==> src/rtl/mem_cyc_seq_pkg.sv <==
// Shared types and defaults for the memory-cycle sequencer.
package mem_cyc_seq_pkg;

   typedef enum logic [1:0] {
      StIdle = 2'd0,
      StAddr = 2'd1,
      StWait = 2'd2
   } state_e;

   typedef enum logic {
      OwnUc = 1'b0,
      OwnPf = 1'b1
   } owner_e;

   localparam logic [7:0] TMO_CYC_DEF = 8'd255;

endpackage

==> src/rtl/mem_tmo_cnt.sv <==
// Saturating WAIT-phase timeout counter with clear, enable and terminal-count flag.
module mem_tmo_cnt
   import mem_cyc_seq_pkg::*;
#(
   parameter int unsigned      TMO_W   = 8,
   parameter logic [TMO_W-1:0] TMO_CYC = TMO_W'(TMO_CYC_DEF)
) (
   input  logic clk_i,
   input  logic rst_ni,
   input  logic clr_i,
   input  logic en_i,
   output logic tc_o
);

   logic [TMO_W-1:0] cnt_q, cnt_d;

   always_comb begin
      cnt_d = cnt_q;
      if (clr_i) begin
         cnt_d = '0;
      end else if (en_i && (cnt_q < TMO_CYC)) begin
         cnt_d = cnt_q + TMO_W'(1);
      end
   end

   always_ff @(posedge clk_i or negedge rst_ni) begin
      if (!rst_ni) begin
         cnt_q <= '0;
      end else begin
         cnt_q <= cnt_d;
      end
   end

   // Fires on the increment that reaches TMO_CYC, so WAIT lasts exactly TMO_CYC cycles.
   assign tc_o = en_i && (({1'b0, cnt_q} + (TMO_W + 1)'(1)) >= {1'b0, TMO_CYC});

endmodule

==> src/rtl/mem_cyc_seq.sv <==
// Memory cycle sequencer: arbitrates microcode vs prefetch references onto the CMI bus.
module mem_cyc_seq
   import mem_cyc_seq_pkg::*;
#(
   parameter int unsigned      TMO_W   = 8,
   parameter logic [TMO_W-1:0] TMO_CYC = TMO_W'(TMO_CYC_DEF)
) (
   input  logic b_clk_l,
   input  logic reset_l,
   input  logic ucode_req_h,
   input  logic ucode_read_h,
   input  logic ucode_sec_h,
   input  logic prefetch_req_h,
   input  logic cmi_grant_h,
   input  logic status_valid_l,
   input  logic status_err_h,
   output logic add_reg_ena_h,
   output logic cyc_in_prog_h,
   output logic pf_cyc_h,
   output logic read_h,
   output logic scnd_ref_h,
   output logic ucode_stall_h,
   output logic uc_done_h,
   output logic pf_done_h,
   output logic err_h,
   output logic timeout_h
);

   state_e state_q, state_d;
   owner_e owner_q, owner_d;
   logic   read_q, read_d;
   logic   sec_q, sec_d;
   logic   scnd_q, scnd_d;
   logic   uc_done_q, uc_done_d;
   logic   pf_done_q, pf_done_d;
   logic   err_q, err_d;
   logic   tmo_q, tmo_d;
   logic   cnt_clr, cnt_tc;
   logic   end_pulse;

   assign end_pulse = uc_done_q | pf_done_q | err_q | tmo_q;

   mem_tmo_cnt #(
      .TMO_W   (TMO_W),
      .TMO_CYC (TMO_CYC)
   ) u_tmo_cnt (
      .clk_i  (b_clk_l),
      .rst_ni (reset_l),
      .clr_i  (cnt_clr),
      .en_i   (state_q == StWait),
      .tc_o   (cnt_tc)
   );

   always_ff @(posedge b_clk_l or negedge reset_l) begin
      if (!reset_l) begin
         state_q   <= StIdle;
         owner_q   <= OwnUc;
         read_q    <= 1'b0;
         sec_q     <= 1'b0;
         scnd_q    <= 1'b0;
         uc_done_q <= 1'b0;
         pf_done_q <= 1'b0;
         err_q     <= 1'b0;
         tmo_q     <= 1'b0;
      end else begin
         state_q   <= state_d;
         owner_q   <= owner_d;
         read_q    <= read_d;
         sec_q     <= sec_d;
         scnd_q    <= scnd_d;
         uc_done_q <= uc_done_d;
         pf_done_q <= pf_done_d;
         err_q     <= err_d;
         tmo_q     <= tmo_d;
      end
   end

   always_comb begin
      state_d   = state_q;
      owner_d   = owner_q;
      read_d    = read_q;
      sec_d     = sec_q;
      scnd_d    = scnd_q;
      uc_done_d = 1'b0;
      pf_done_d = 1'b0;
      err_d     = 1'b0;
      tmo_d     = 1'b0;
      cnt_clr   = 1'b0;
      unique case (state_q)
         StIdle: begin
            // The pulse cycle is the mandatory idle gap; requests wait for the next one.
            if (!end_pulse) begin
               if (ucode_req_h) begin
                  state_d = StAddr;
                  owner_d = OwnUc;
                  read_d  = ucode_read_h;
                  sec_d   = ucode_sec_h;
                  scnd_d  = 1'b0;
               end else if (prefetch_req_h) begin
                  state_d = StAddr;
                  owner_d = OwnPf;
                  read_d  = 1'b1;
                  sec_d   = 1'b0;
                  scnd_d  = 1'b0;
               end
            end
         end
         StAddr: begin
            if (cmi_grant_h) begin
               state_d = StWait;
               cnt_clr = 1'b1;
            end else if ((owner_q == OwnPf) && !prefetch_req_h) begin
               state_d = StIdle;
            end
         end
         StWait: begin
            if (!status_valid_l) begin
               if (status_err_h) begin
                  state_d = StIdle;
                  err_d   = 1'b1;
               end else if (sec_q && !scnd_q) begin
                  state_d = StAddr;
                  scnd_d  = 1'b1;
               end else begin
                  state_d   = StIdle;
                  uc_done_d = (owner_q == OwnUc);
                  pf_done_d = (owner_q == OwnPf);
               end
            end else if (cnt_tc) begin
               state_d = StIdle;
               tmo_d   = 1'b1;
            end
         end
         default: state_d = StIdle;
      endcase
   end

   always_comb begin
      add_reg_ena_h = (state_q == StAddr);
      cyc_in_prog_h = (state_q == StWait);
      pf_cyc_h      = (state_q != StIdle) && (owner_q == OwnPf);
      read_h        = (state_q != StIdle) && read_q;
      scnd_ref_h    = (state_q != StIdle) && scnd_q;
      uc_done_h     = uc_done_q;
      pf_done_h     = pf_done_q;
      err_h         = err_q;
      timeout_h     = tmo_q;
      ucode_stall_h = reset_l && ucode_req_h && !(uc_done_q || err_q || tmo_q);
   end

endmodule

==> config.mk <==
export PLATFORM = asap7
export DESIGN_NAME = mem_cyc_seq
export DESIGN_NICKNAME = d
export VERILOG_FILES = /design/src/rtl/mem_cyc_seq_pkg.sv /design/src/rtl/mem_tmo_cnt.sv /design/src/rtl/mem_cyc_seq.sv
export SDC_FILE = /design/constraint.sdc
export NUM_CORES = 1
export LEC_CHECK = 0
export ABC_CLOCK_PERIOD_IN_PS = 490
export BUFFER_PORTS_ARGS = -buffer_cell BUFx2_ASAP7_75t_R
export CELL_PAD_IN_SITES_DETAIL_PLACEMENT = 0
export CELL_PAD_IN_SITES_GLOBAL_PLACEMENT = 1
export CORE_MARGIN = 2
export CORE_UTILIZATION = 44
export CORNER = WC
export DETAILED_ROUTE_END_ITERATION = 16
export GPL_TIMING_DRIVEN = 0
export PLACE_DENSITY_LB_ADDON = 0.1
export SETUP_SLACK_MARGIN = 15.0
export SYNTH_ARGS = -nofsm -noshare
export SYNTH_HDL_FRONTEND = slang
export SYNTH_SLANG_ARGS = --single-unit
==> constraint.sdc <==
# times in ps, capacitances in fF
create_clock -name b_clk_l -period 490 [get_ports b_clk_l]
set_input_delay 0 -clock b_clk_l [delete_from_list [all_inputs] [get_ports b_clk_l]]
set_output_delay 0 -clock b_clk_l [all_outputs]
set_load 0.5 [all_outputs]
==> metrics, run 1 <==
status complete, no violations; Cell variety after synth 25; leading area contributor after synthesis DFFASRHQNx1; Largest stage delay, worst path around 130 ps; # DRC 0; post_cts resized 0; global-route wire length before repair around 460 microns; Starting DRT DRC Count 23; post-CTS setup repair buffer count 0; Hold Path Class primary input to flop; Synth Register Bits 18; R2R Path End u_tmo_cnt.cnt_q[0]; Final nets 167; antenna fix cells 0; grt total ovfl 0; Initial Util 0.470; Worst Setup Path Type flop to flop; placer congestion estimate between 0.4 and 0.5; Clock Tree Buf Depth 2; worst reg2reg path startpoint u_tmo_cnt.cnt_q[1]; syn_area_per_cell about 0.14 sq um; Final Slew Violations 0; final setup TNS 0 ps; setup violators final 0; minimum clock period approximately 400 ps; CP cell instances OR4x1 > OA211x2 > BUFx6f > NAND2x2 > OA211x2 > BUFx6f; clock root buffer BUFx2; First-pass DRT Iterations 3; TritonCTS clock tree built; dpl ws ~100 ps; post-route insts no fill 197; Worst-path clk slew approximately 48 ps; critical path required time about 540 ps; delay-heaviest family, CP flip-flops; R2R cell count 6; Seq/Total Area, Yosys 0.483; Mapped Area ~14 sq um; largest net degree at the start of global routing 19; Slowest-stage cell, CP DFFASRHQNx1; CTS Sinks 18; Synth async-reset ratio 1.00; Pwr Density roughly 6600 nW/um^2; Top FF cell, synth DFFASRHQNx1; Max Cap Viol 0; cts bufs inserted 3; htree depth 1; DIE HEIGHT roughly 9.7 microns; HPWL Detailed between 200 and 250 microns; IO buf count 18; Vias/cell 5.56; synthesis-to-finish area growth 33.8%; Clock Skew about 5.7 ps; Max rail drop VDD approximately 0.0045 V; Critical path buffers and inverters 2; Setup crit start kind flop; Post-Place Cells approximately 180; quantity of hold-fixing buffers added after cts 15; most common cell in the netlist INVx1; actual slew at the worst max-slew pin between 100 and 150 ps; antenna-violating nets left 0; via count ~1100; YS warnings 1; overall power 0.124 mW; DRT Wirelength between 200 and 300 microns; die width about 9.7 microns; routed length per instance 1.39 microns; Hold WS 2.96 ps; Site Rows 20; Rel. slew slack 0.633; synth top area cells DFFASRHQNx1 (48%), INVx1 (6.5%), AND3x1 (6.2%); I/O pin cnt 19; crit-path max FO 9; Worst EP arrival ~440 ps; Crit. End Element flop; final cycle utilization of the critical path 0.797; PnR worst setup slack around 100 ps; vias in the first global route between 1000 and 1500; total die area 93.4 sq um; Overall Global Routing Usage 0.0384; Hold Vio Cnt, Final 0; share of cells above drive strength 1 0.344; Max Fclk 2560 MHz; share of the synthesized area in the top cell type 0.483; Syn Inst Count between 100 and 150; Hold Crit Depth 4; Core ar. 30.0 sq um; Clock Latency Late Sink 66 ps; Leak 184 nW; Post-synth top cells INVx1 (21), DFFASRHQNx1 (18), AND3x1 (10); RSZ-0062 raised after global routing no; Endpoint, Worst Hold scnd_q; hold_sp status_err_h; r2r setup slk 100 ps
-- sequential cells by signal, summed over array words and instances, names as in the netlist --
register	flops
read_q	1
pf_done_h	1
uc_done_h	1
err_h	1
owner_q	1
scnd_q	1
timeout_h	1
u_tmo_cnt.cnt_q	8
sec_q	1
state_q	2
-- report_power, final --
| group | internal, mW | switching (mW) | total [mW] | leakage (nW) |
|---|---|---|---|---|
| registers | 0.0359 | 0.00840 | 0.0444 | 36.3 |
| logic | 0.0300 | 0.0290 | 0.0592 | 142 |
| clock network | 0.0103 | 0.0102 | 0.0205 | 6.13 |
-- through the flow --
stage                     cell area (sq um)   util
final                                  18.9  0.630
after global routing                   18.9  0.630
after CTS                              18.8  0.627
after detailed placement               17.4  0.578
after global placement                 17.4  0.578
after floorplan                        14.9      -
-- per-layer routing --
metal	up-vias	global-route usage	wire, microns
M3	63	0.0760	132
M2	586	0.0810	102
M4	16	0.0156	26
M1	430	-	-
M7	-	0	0
M5	0	0.0140	12
M6	0	0	0
-- logic make-up after synthesis --
kind of cell	Yosys count	synth area share
simple gates	40	0.284
buf+inv	26	0.105
flops	18	0.483
compound gates	17	0.125
other cells	1	0.00310
-- layout make-up --
type                       count  area (sq um)
buffer                         4         0.510
sequential                    18          6.82
fill                         183          11.1
inverter                      22         0.977
tap                           40          1.17
clock buffer                   4         0.394
timing repair buffer          34          2.48
multi-input combinational     57          5.77
tie                           18         0.787
-- worst max-delay path by stage --
stage	start	endpoint	slack, ps	cells past startpoint
6_report	u_tmo_cnt.cnt_q[1]	u_tmo_cnt.cnt_q[0]	100	6
5_1_grt	u_tmo_cnt.cnt_q[1]	u_tmo_cnt.cnt_q[0]	89	6
4_1_cts	u_tmo_cnt.cnt_q[1]	u_tmo_cnt.cnt_q[0]	99	6
3_5_place_dp	u_tmo_cnt.cnt_q[1]	u_tmo_cnt.cnt_q[0]	102	6
3_3_place_gp	u_tmo_cnt.cnt_q[1]	u_tmo_cnt.cnt_q[0]	104	6
2_1_floorplan	u_tmo_cnt.cnt_q[0]	u_tmo_cnt.cnt_q[0]	112	7
-- layout by cell type, fill, tap and decap left out, drive strengths merged, types with 2 or more instances in the layout --
master and instances:
BUF 42, INV 22, DFFASRHQN 18, TIEHI 18, AND3 10, NOR2 7
AO21 6, NAND2 6, OR5 4, AOI21 4, AND2 4, OR4 4
OA21 3, AND5 2, OA211 2
-- worst register-to-register path: stages (launching register included) --
cell,delay (ps)
DFFASRHQNx1,133
OR4x1,68
OA211x2,51
BUFx6f,35
NAND2x2,19
OA211x2,42
BUFx6f,23
Note: power is estimated with default switching activity, not from simulation.
==> run 2: changes to the inputs <==
- ABC_CLOCK_PERIOD_IN_PS: 490 -> 390
- clock period: 490 -> 390 ps (I/O delays scaled with it)
==> run 2 against run 1 <==
  * Clock skew down 0.48 ps
  * Non-clock buffer count grew 6
  * Worst hold slack worse by 1.4 ps
  * Final cell count grew 2.5%
  * Setup slack got worse by 72 ps
  * First-iteration DRC count grew 17%
  * Sequential share of layout area shrank 0.36 points
  * Sequential cell count did not move
  * Design area grew 1.0%
  * Clock-buffer cell count fell by 1
  * Fmax rose by 7.7%
  * Power is 22% higher
  * Critical path type unchanged
  * Highest routed layer unchanged
==> metrics, run 2 (synthesis gave the netlist of run 1 again) <==
TritonCTS clock tree built; Setup crit start kind flop; Max Fclk 2760 MHz (+7.7%); grt total ovfl 0 (unchanged); Hold WS 1.59 ps (-1.38 ps); largest net degree at the start of global routing 19 (unchanged); DIE HEIGHT 9.67 microns (unchanged); minimum clock period 362 ps (-28.0 ps); RSZ-0062 raised after global routing no; M4 WL post-DR 25 microns (-3.8%); clock root buffer BUFx2; Rel. slew slack 0.637 (+0.00387); Leak 186 nW (+1.2%); Clock Latency Late Sink 65 ps (about the same); actual slew at the worst max-slew pin 116 ps (-1.24 ps); routed length per instance 1.43 microns (+3.2%); post_cts resized 0 (unchanged); fillcell total 177 (-3.3%); status complete, no violations; DRT Wirelength 289 microns (+5.9%); I/O pin cnt 19 (unchanged); crit-path max FO 8 (-1); total die area 93.4 sq um (unchanged); CP cell instances BUFx6f > OR4x1 > OA211x2 > BUFx6f > BUFx2 > AND3x1 > OA21x2; Worst-path clk slew 45 ps (-3 ps); placer congestion estimate 0.482 (-0.58%); Initial Util 0.470 (unchanged); Final Slew Violations 0 (unchanged); cts bufs inserted 3 (unchanged); antenna fix cells 0 (unchanged); htree depth 1 (unchanged); max FFs per register 8 (unchanged); wl on M2 107 microns (+4.9%); Post-Place Cells 177 (unchanged); PnR worst setup slack 27.6 ps (-72.0 ps); Clock Tree Buf Depth 2 (unchanged); vias in the first global route 991 (-2.1%); synthesis-to-finish area growth 35.2%; Reg with most FFs u_tmo_cnt.cnt_q; post-route insts no fill 202 (+2.5%); Largest stage delay, worst path 101 ps (-32 ps); Worst EP arrival 429 ps (-8 ps); Site Rows 20 (unchanged); share of cells above drive strength 1 0.364 (+0.0202); Final nets 173 (+3.6%); dpl ws 3.71 ps (-98.6 ps); antenna-violating nets left 0 (unchanged); setup violators final 0 (unchanged); Pwr Density 7910 nW/um^2 (+21%); Overall Global Routing Usage 0.0400 (+0.00162); final cycle utilization of the critical path 0.929 (+0.133); Worst Setup Path Type flop to flop; Starting DRT DRC Count 27 (+17%); # DRC 0 (unchanged); via count 1114 (+1.7%); overall power 0.151 mW (+22%); most frequent cells in the layout BUFx2 (45), INVx1 (21), DFFASRHQNx1 (18), TIEHIx1 (18), AND3x1 (10); Max Cap Viol 0 (unchanged); IO buf count 18 (unchanged); Max rail drop VDD 0.00412 V (-7.5%); Core ar. 30.0 sq um (unchanged); die width 9.67 microns (unchanged); First-pass DRT Iterations 2 (-1); Crit. End Element flop; Hold Vio Cnt, Final 0 (unchanged); final setup TNS 0 ps (unchanged); global-route wire length before repair 466 microns (+1.5%); Hold Path Class primary input to flop; critical path required time 457 ps (-80 ps); CTS Sinks 18 (unchanged); most frequent CP cell BUFx6f; Vias/cell 5.51 (-0.78%); Largest regs u_tmo_cnt.cnt_q x8, state_q x2; Slowest-stage cell, CP DFFASRHQNx1; Clock Skew 5.22 ps (-0.477 ps); M3 wire len 144 microns (+9.1%); HPWL Detailed 223 microns (+0.91%); commonest non-fill, non-tap cell in the layout BUFx2
run 2: changes by cell type in the layout (fill, tap and decap cells not counted), sizes merged:
| cell | previous run | this run |
|---|---|---|
| BUF | 42 | 47 |
run 2: layout make-up:
cell class / instances / area, sq um / area share
plain buffers: 3 / 0.365 / 0.0191
clock buffers: 3 / 0.219 / 0.0115
inverters: 22 / 0.977 / 0.0511
multi-input cells: 57 / 5.77 / 0.302
flip-flops and latches: 18 / 6.82 / 0.357
well taps: 40 / 1.17 / 0.0611
tie cells: 18 / 0.787 / 0.0412
repair buffers: 41 / 2.99 / 0.156
run 2: final timing paths:
kind,end,start,slack [ps],depth (start not counted)
worst max-delay path,u_tmo_cnt.cnt_q[5],u_tmo_cnt.cnt_q[0],28,7
worst min-delay path,sec_q,ucode_sec_h,2,4
worst max register to register,u_tmo_cnt.cnt_q[5],u_tmo_cnt.cnt_q[0],28,7
worst min register to register,u_tmo_cnt.cnt_q[7],u_tmo_cnt.cnt_q[7],89,1
max in group asynchronous,u_tmo_cnt.cnt_q[5],reset_l,341,4
min in group asynchronous,owner_q,reset_l,13,4
run 2: layer usage:
| layer | part of all wire | global-route usage | vias up |
|---|---|---|---|
| M2 | 0.37 | 0.0857 | 598 |
| M4 | 0.087 | 0.0161 | 15 |
| M5 | 0.038 | 0.0163 | 0 |
| M3 | 0.50 | 0.0770 | 60 |
| M1 | - | - | 441 |
| M6 | 0 | 0 | 0 |
| M7 | 0 | 0 | - |
run 2: through the flow:
stage / cell area, sq um / util
after global routing: 19.1 / 0.636
after global placement: 17.4 / 0.578
after detailed placement: 17.4 / 0.578
final: 19.1 / 0.636
after floorplan: 14.9 / -
after CTS: 19.0 / 0.633
run 2: power breakdown:
part	internal, mW	switching (mW)
Clock	0.00623	0.0122
Sequential	0.0451	0.00846
Combinational	0.0391	0.0398
Total	0.0905	0.0605
run 2: what timing repair did:
item	4_1_cts	5_1_grt
pin swaps	2	2
hold endpoints to repair	30	0
hold buffers	15	0
setup endpoints to repair	1	2
setup buffers	5	3
run 2: worst max-delay path: cells and delay by family, from the launching register on:
family | cells | cell delay [ps]
buf+inv | 3 | 101
flops | 1 | 101
compound gates | 2 | 87
simple gates | 2 | 74
==> run 3: changes to the inputs <==
- ABC_AREA: default -> 1
- CORE_UTILIZATION: 44 -> 45
==> run 3 against run 2 <==
  * Design area rose by 19%
  * Critical path type unchanged
  * Worst hold slack better by 8.5 ps
  * Clock power increased by 42%
  * Sequential power is 4.5% higher
  * Fmax increased by 0.28%
  * Synthesized area grew 18%
  * Power rose by 20%
  * Non-clock buffer count rose by 8
  * Die area rose by 8.7%
  * Utilization rose by 3.2 points
  * Via count up 15%
==> metrics, run 3 <==
TritonCTS clock tree built; final setup TNS 0 ps (unchanged); fillcell total 171 (-3.4%); setup violators final 0 (unchanged); R2R cell count 8 (+1); share of cells above drive strength 1 0.397 (+0.0327); RSZ-0062 raised after global routing no; Crit. End Element flop; syn_area_per_cell 0.135 sq um (-2.4%); status complete, no violations; Final Slew Violations 0 (unchanged); M2 GRT Util 0.0895 (+0.00375); Seq/Total Area, Yosys 0.411 (-0.0724); Setup crit start kind flop; PnR worst setup slack 28.6 ps (+1.02 ps); First-pass DRT Iterations 2 (unchanged); commonest non-fill, non-tap cell in the layout BUFx2; Max Fclk 2770 MHz (+0.28%); IO buf count 18 (unchanged); fin util 0.668 (+0.0325); Clock Latency Late Sink 67 ps (+2 ps); grt total ovfl 0 (unchanged); Hold Vio Cnt, Final 0 (unchanged); most common cell in the netlist INVx1; grt M4 use 0.0169 (+0.000802); Slowest-stage cell, CP DFFASRHQNx1; post_cts resized 0 (unchanged); antenna fix cells 0 (unchanged); via count 1278 (+15%); Overall Global Routing Usage 0.0395 (-0.000540); antenna-violating nets left 0 (unchanged); Vias/cell 5.42 (-1.8%); placer congestion estimate 0.486 (+0.83%); DIE HEIGHT 10.1 microns (+4.3%); Core ar. 34.0 sq um (+13%); total die area 102 sq um (+8.7%); CTS Sinks 18 (unchanged); Cell variety after synth 23 (-8.0%); clock root buffer BUFx2; HPWL Detailed 233 microns (+4.6%); htree depth 1 (unchanged); Syn Inst Count 123 (+21%); Hold Path Class primary input to flop; die width 10.1 microns (+4.3%); Top FF cell, synth DFFASRHQNx1; synth top area cells DFFASRHQNx1 (41%), OAI21x1 (12%), NOR2x1 (6.8%); Synth Register Bits 18 (unchanged); global-route track usage on M3 0.0733 (-0.00372); final cycle utilization of the critical path 0.927 (-0.00262); Clock Skew 5.75 ps (+0.529 ps); Worst-path clk slew 50 ps (+5 ps); share of the synthesized area in the top cell type 0.411 (-0.0724); Reg with most FFs u_tmo_cnt.cnt_q; Initial Util 0.489 (+0.0187); crit-path max FO 4 (-4); Mapped Area 16.6 sq um (+18%); Worst EP arrival 398 ps (-31 ps); Pwr Density 8010 nW/um^2 (+1.2%); Post-synth top cells INVx1 (24), DFFASRHQNx1 (18), OAI21x1 (17); DRT Wirelength 321 microns (+11%); overall power 0.182 mW (+20%); actual slew at the worst max-slew pin 124 ps (+7.51 ps); minimum clock period 361 ps (-1.02 ps); routed length per instance 1.36 microns (-4.9%); most frequent CP cell NOR2x1; Leak 259 nW (+39%); dpl ws -17.2 ps (-20.9 ps); vias in the first global route 1156 (+17%); Synth async-reset ratio 1.00 (unchanged); CP cell instances BUFx6f > NOR2x2 > NAND2x2 > BUFx2 > NOR2x1 > NOR2x1 > OR3x1 > OAI21x1; largest net degree at the start of global routing 19 (unchanged); layer with the highest usage M2; global-route wire length before repair 521 microns (+12%); Worst Setup Path Type flop to flop; cts bufs inserted 3 (unchanged); Starting DRT DRC Count 20 (-26%); Final nets 204 (+18%); Largest regs u_tmo_cnt.cnt_q x8, state_q x2; Clock Tree Buf Depth 2 (unchanged); most frequent cells in the layout BUFx2 (51), INVx1 (24), DFFASRHQNx1 (18), TIEHIx1 (18), OAI21x1 (17); # DRC 0 (unchanged); YS warnings 1 (unchanged); leading area contributor after synthesis DFFASRHQNx1; Rel. slew slack 0.614 (-0.0235); Hold Crit Depth 4 (unchanged); Site Rows 21 (+5.0%); I/O pin cnt 19 (unchanged); Max Cap Viol 0 (unchanged); critical path required time 427 ps (-30 ps); Max rail drop VDD 0.00233 V (-44%); max FFs per register 8 (unchanged); synthesis-to-finish area growth 36.7%; Largest stage delay, worst path 102 ps (about the same)
==> run 3: logic make-up (layout without fill, tap and decap cells) <==
family | Yosys count | count (layout) | synth area share
compound gates | 32 | 32 | 0.213
xor+xnor | 1 | 1 | 0.00965
buf+inv | 28 | 82 | 0.0982
flops | 18 | 18 | 0.411
other cells | 1 | 18 | 0.00263
simple gates | 43 | 43 | 0.266
==> run 3: critical path, delay by kind of cell, from the launching register on <==
kind,cells,cell delay (ps)
and+or+nand+nor,5,141
DFF,1,102
buffers and inverters,2,73
AOI/OAI and AO/OA,1,14
==> run 3: cell type report <==
cell class | count | area [sq um] | share of cell area
multi-input cells | 76 | 8.12 | 0.358
plain buffers | 2 | 0.408 | 0.0180
clock buffers | 4 | 0.394 | 0.0173
tie cells | 18 | 0.787 | 0.0347
inverters | 26 | 1.22 | 0.0539
repair buffers | 50 | 3.73 | 0.164
well taps | 42 | 1.22 | 0.0539
flip-flops and latches | 18 | 6.82 | 0.300
==> run 3: final timing paths <==
check / startpoint / end / slack (ps)
setup / recovery: u_tmo_cnt.cnt_q[2] / u_tmo_cnt.cnt_q[6] / 29
hold / removal: ucode_read_h / read_q / 10
setup reg to reg: u_tmo_cnt.cnt_q[2] / u_tmo_cnt.cnt_q[6] / 29
hold reg to reg: scnd_q / scnd_q / 94
max in group asynchronous: reset_l / u_tmo_cnt.cnt_q[1] / 337
min in group asynchronous: reset_l / u_tmo_cnt.cnt_q[2] / 12
==> run 3: layer usage <==
layer	vias up	wire length, microns
M2	674	123
M4	15	30
M7	-	0
M5	0	13
M6	0	0
M1	512	-
M3	77	154
==> run 3: where the power goes <==
| part | switching [mW] | total [mW] | internal, mW |
|---|---|---|---|
| sequential | 0.0103 | 0.0560 | 0.0457 |
| combinational | 0.0524 | 0.0996 | 0.0470 |
| clock | 0.0134 | 0.0263 | 0.0129 |
| total | 0.0760 | 0.182 | 0.106 |
==> run 3: what timing repair did <==
action                                 CTS  global route
hold buffers                            18             0
pin swaps                                2             2
gates cloned                             0             0
setup endpoints to repair                7             1
setup buffers                            8             6
endpoints found under the hold margin   28             0
==> run 3: through the flow <==
step | hold WS, ps | instances | cell area (sq um)
floorplan | -28.2 | 140 | 17.4
global placement | 26.2 | 200 | 19.9
detailed placement | 26.8 | 200 | 19.9
CTS | 9.35 | 230 | 22.3
global route | 7.36 | 236 | 22.7
finish | 10.1 | 236 | 22.7
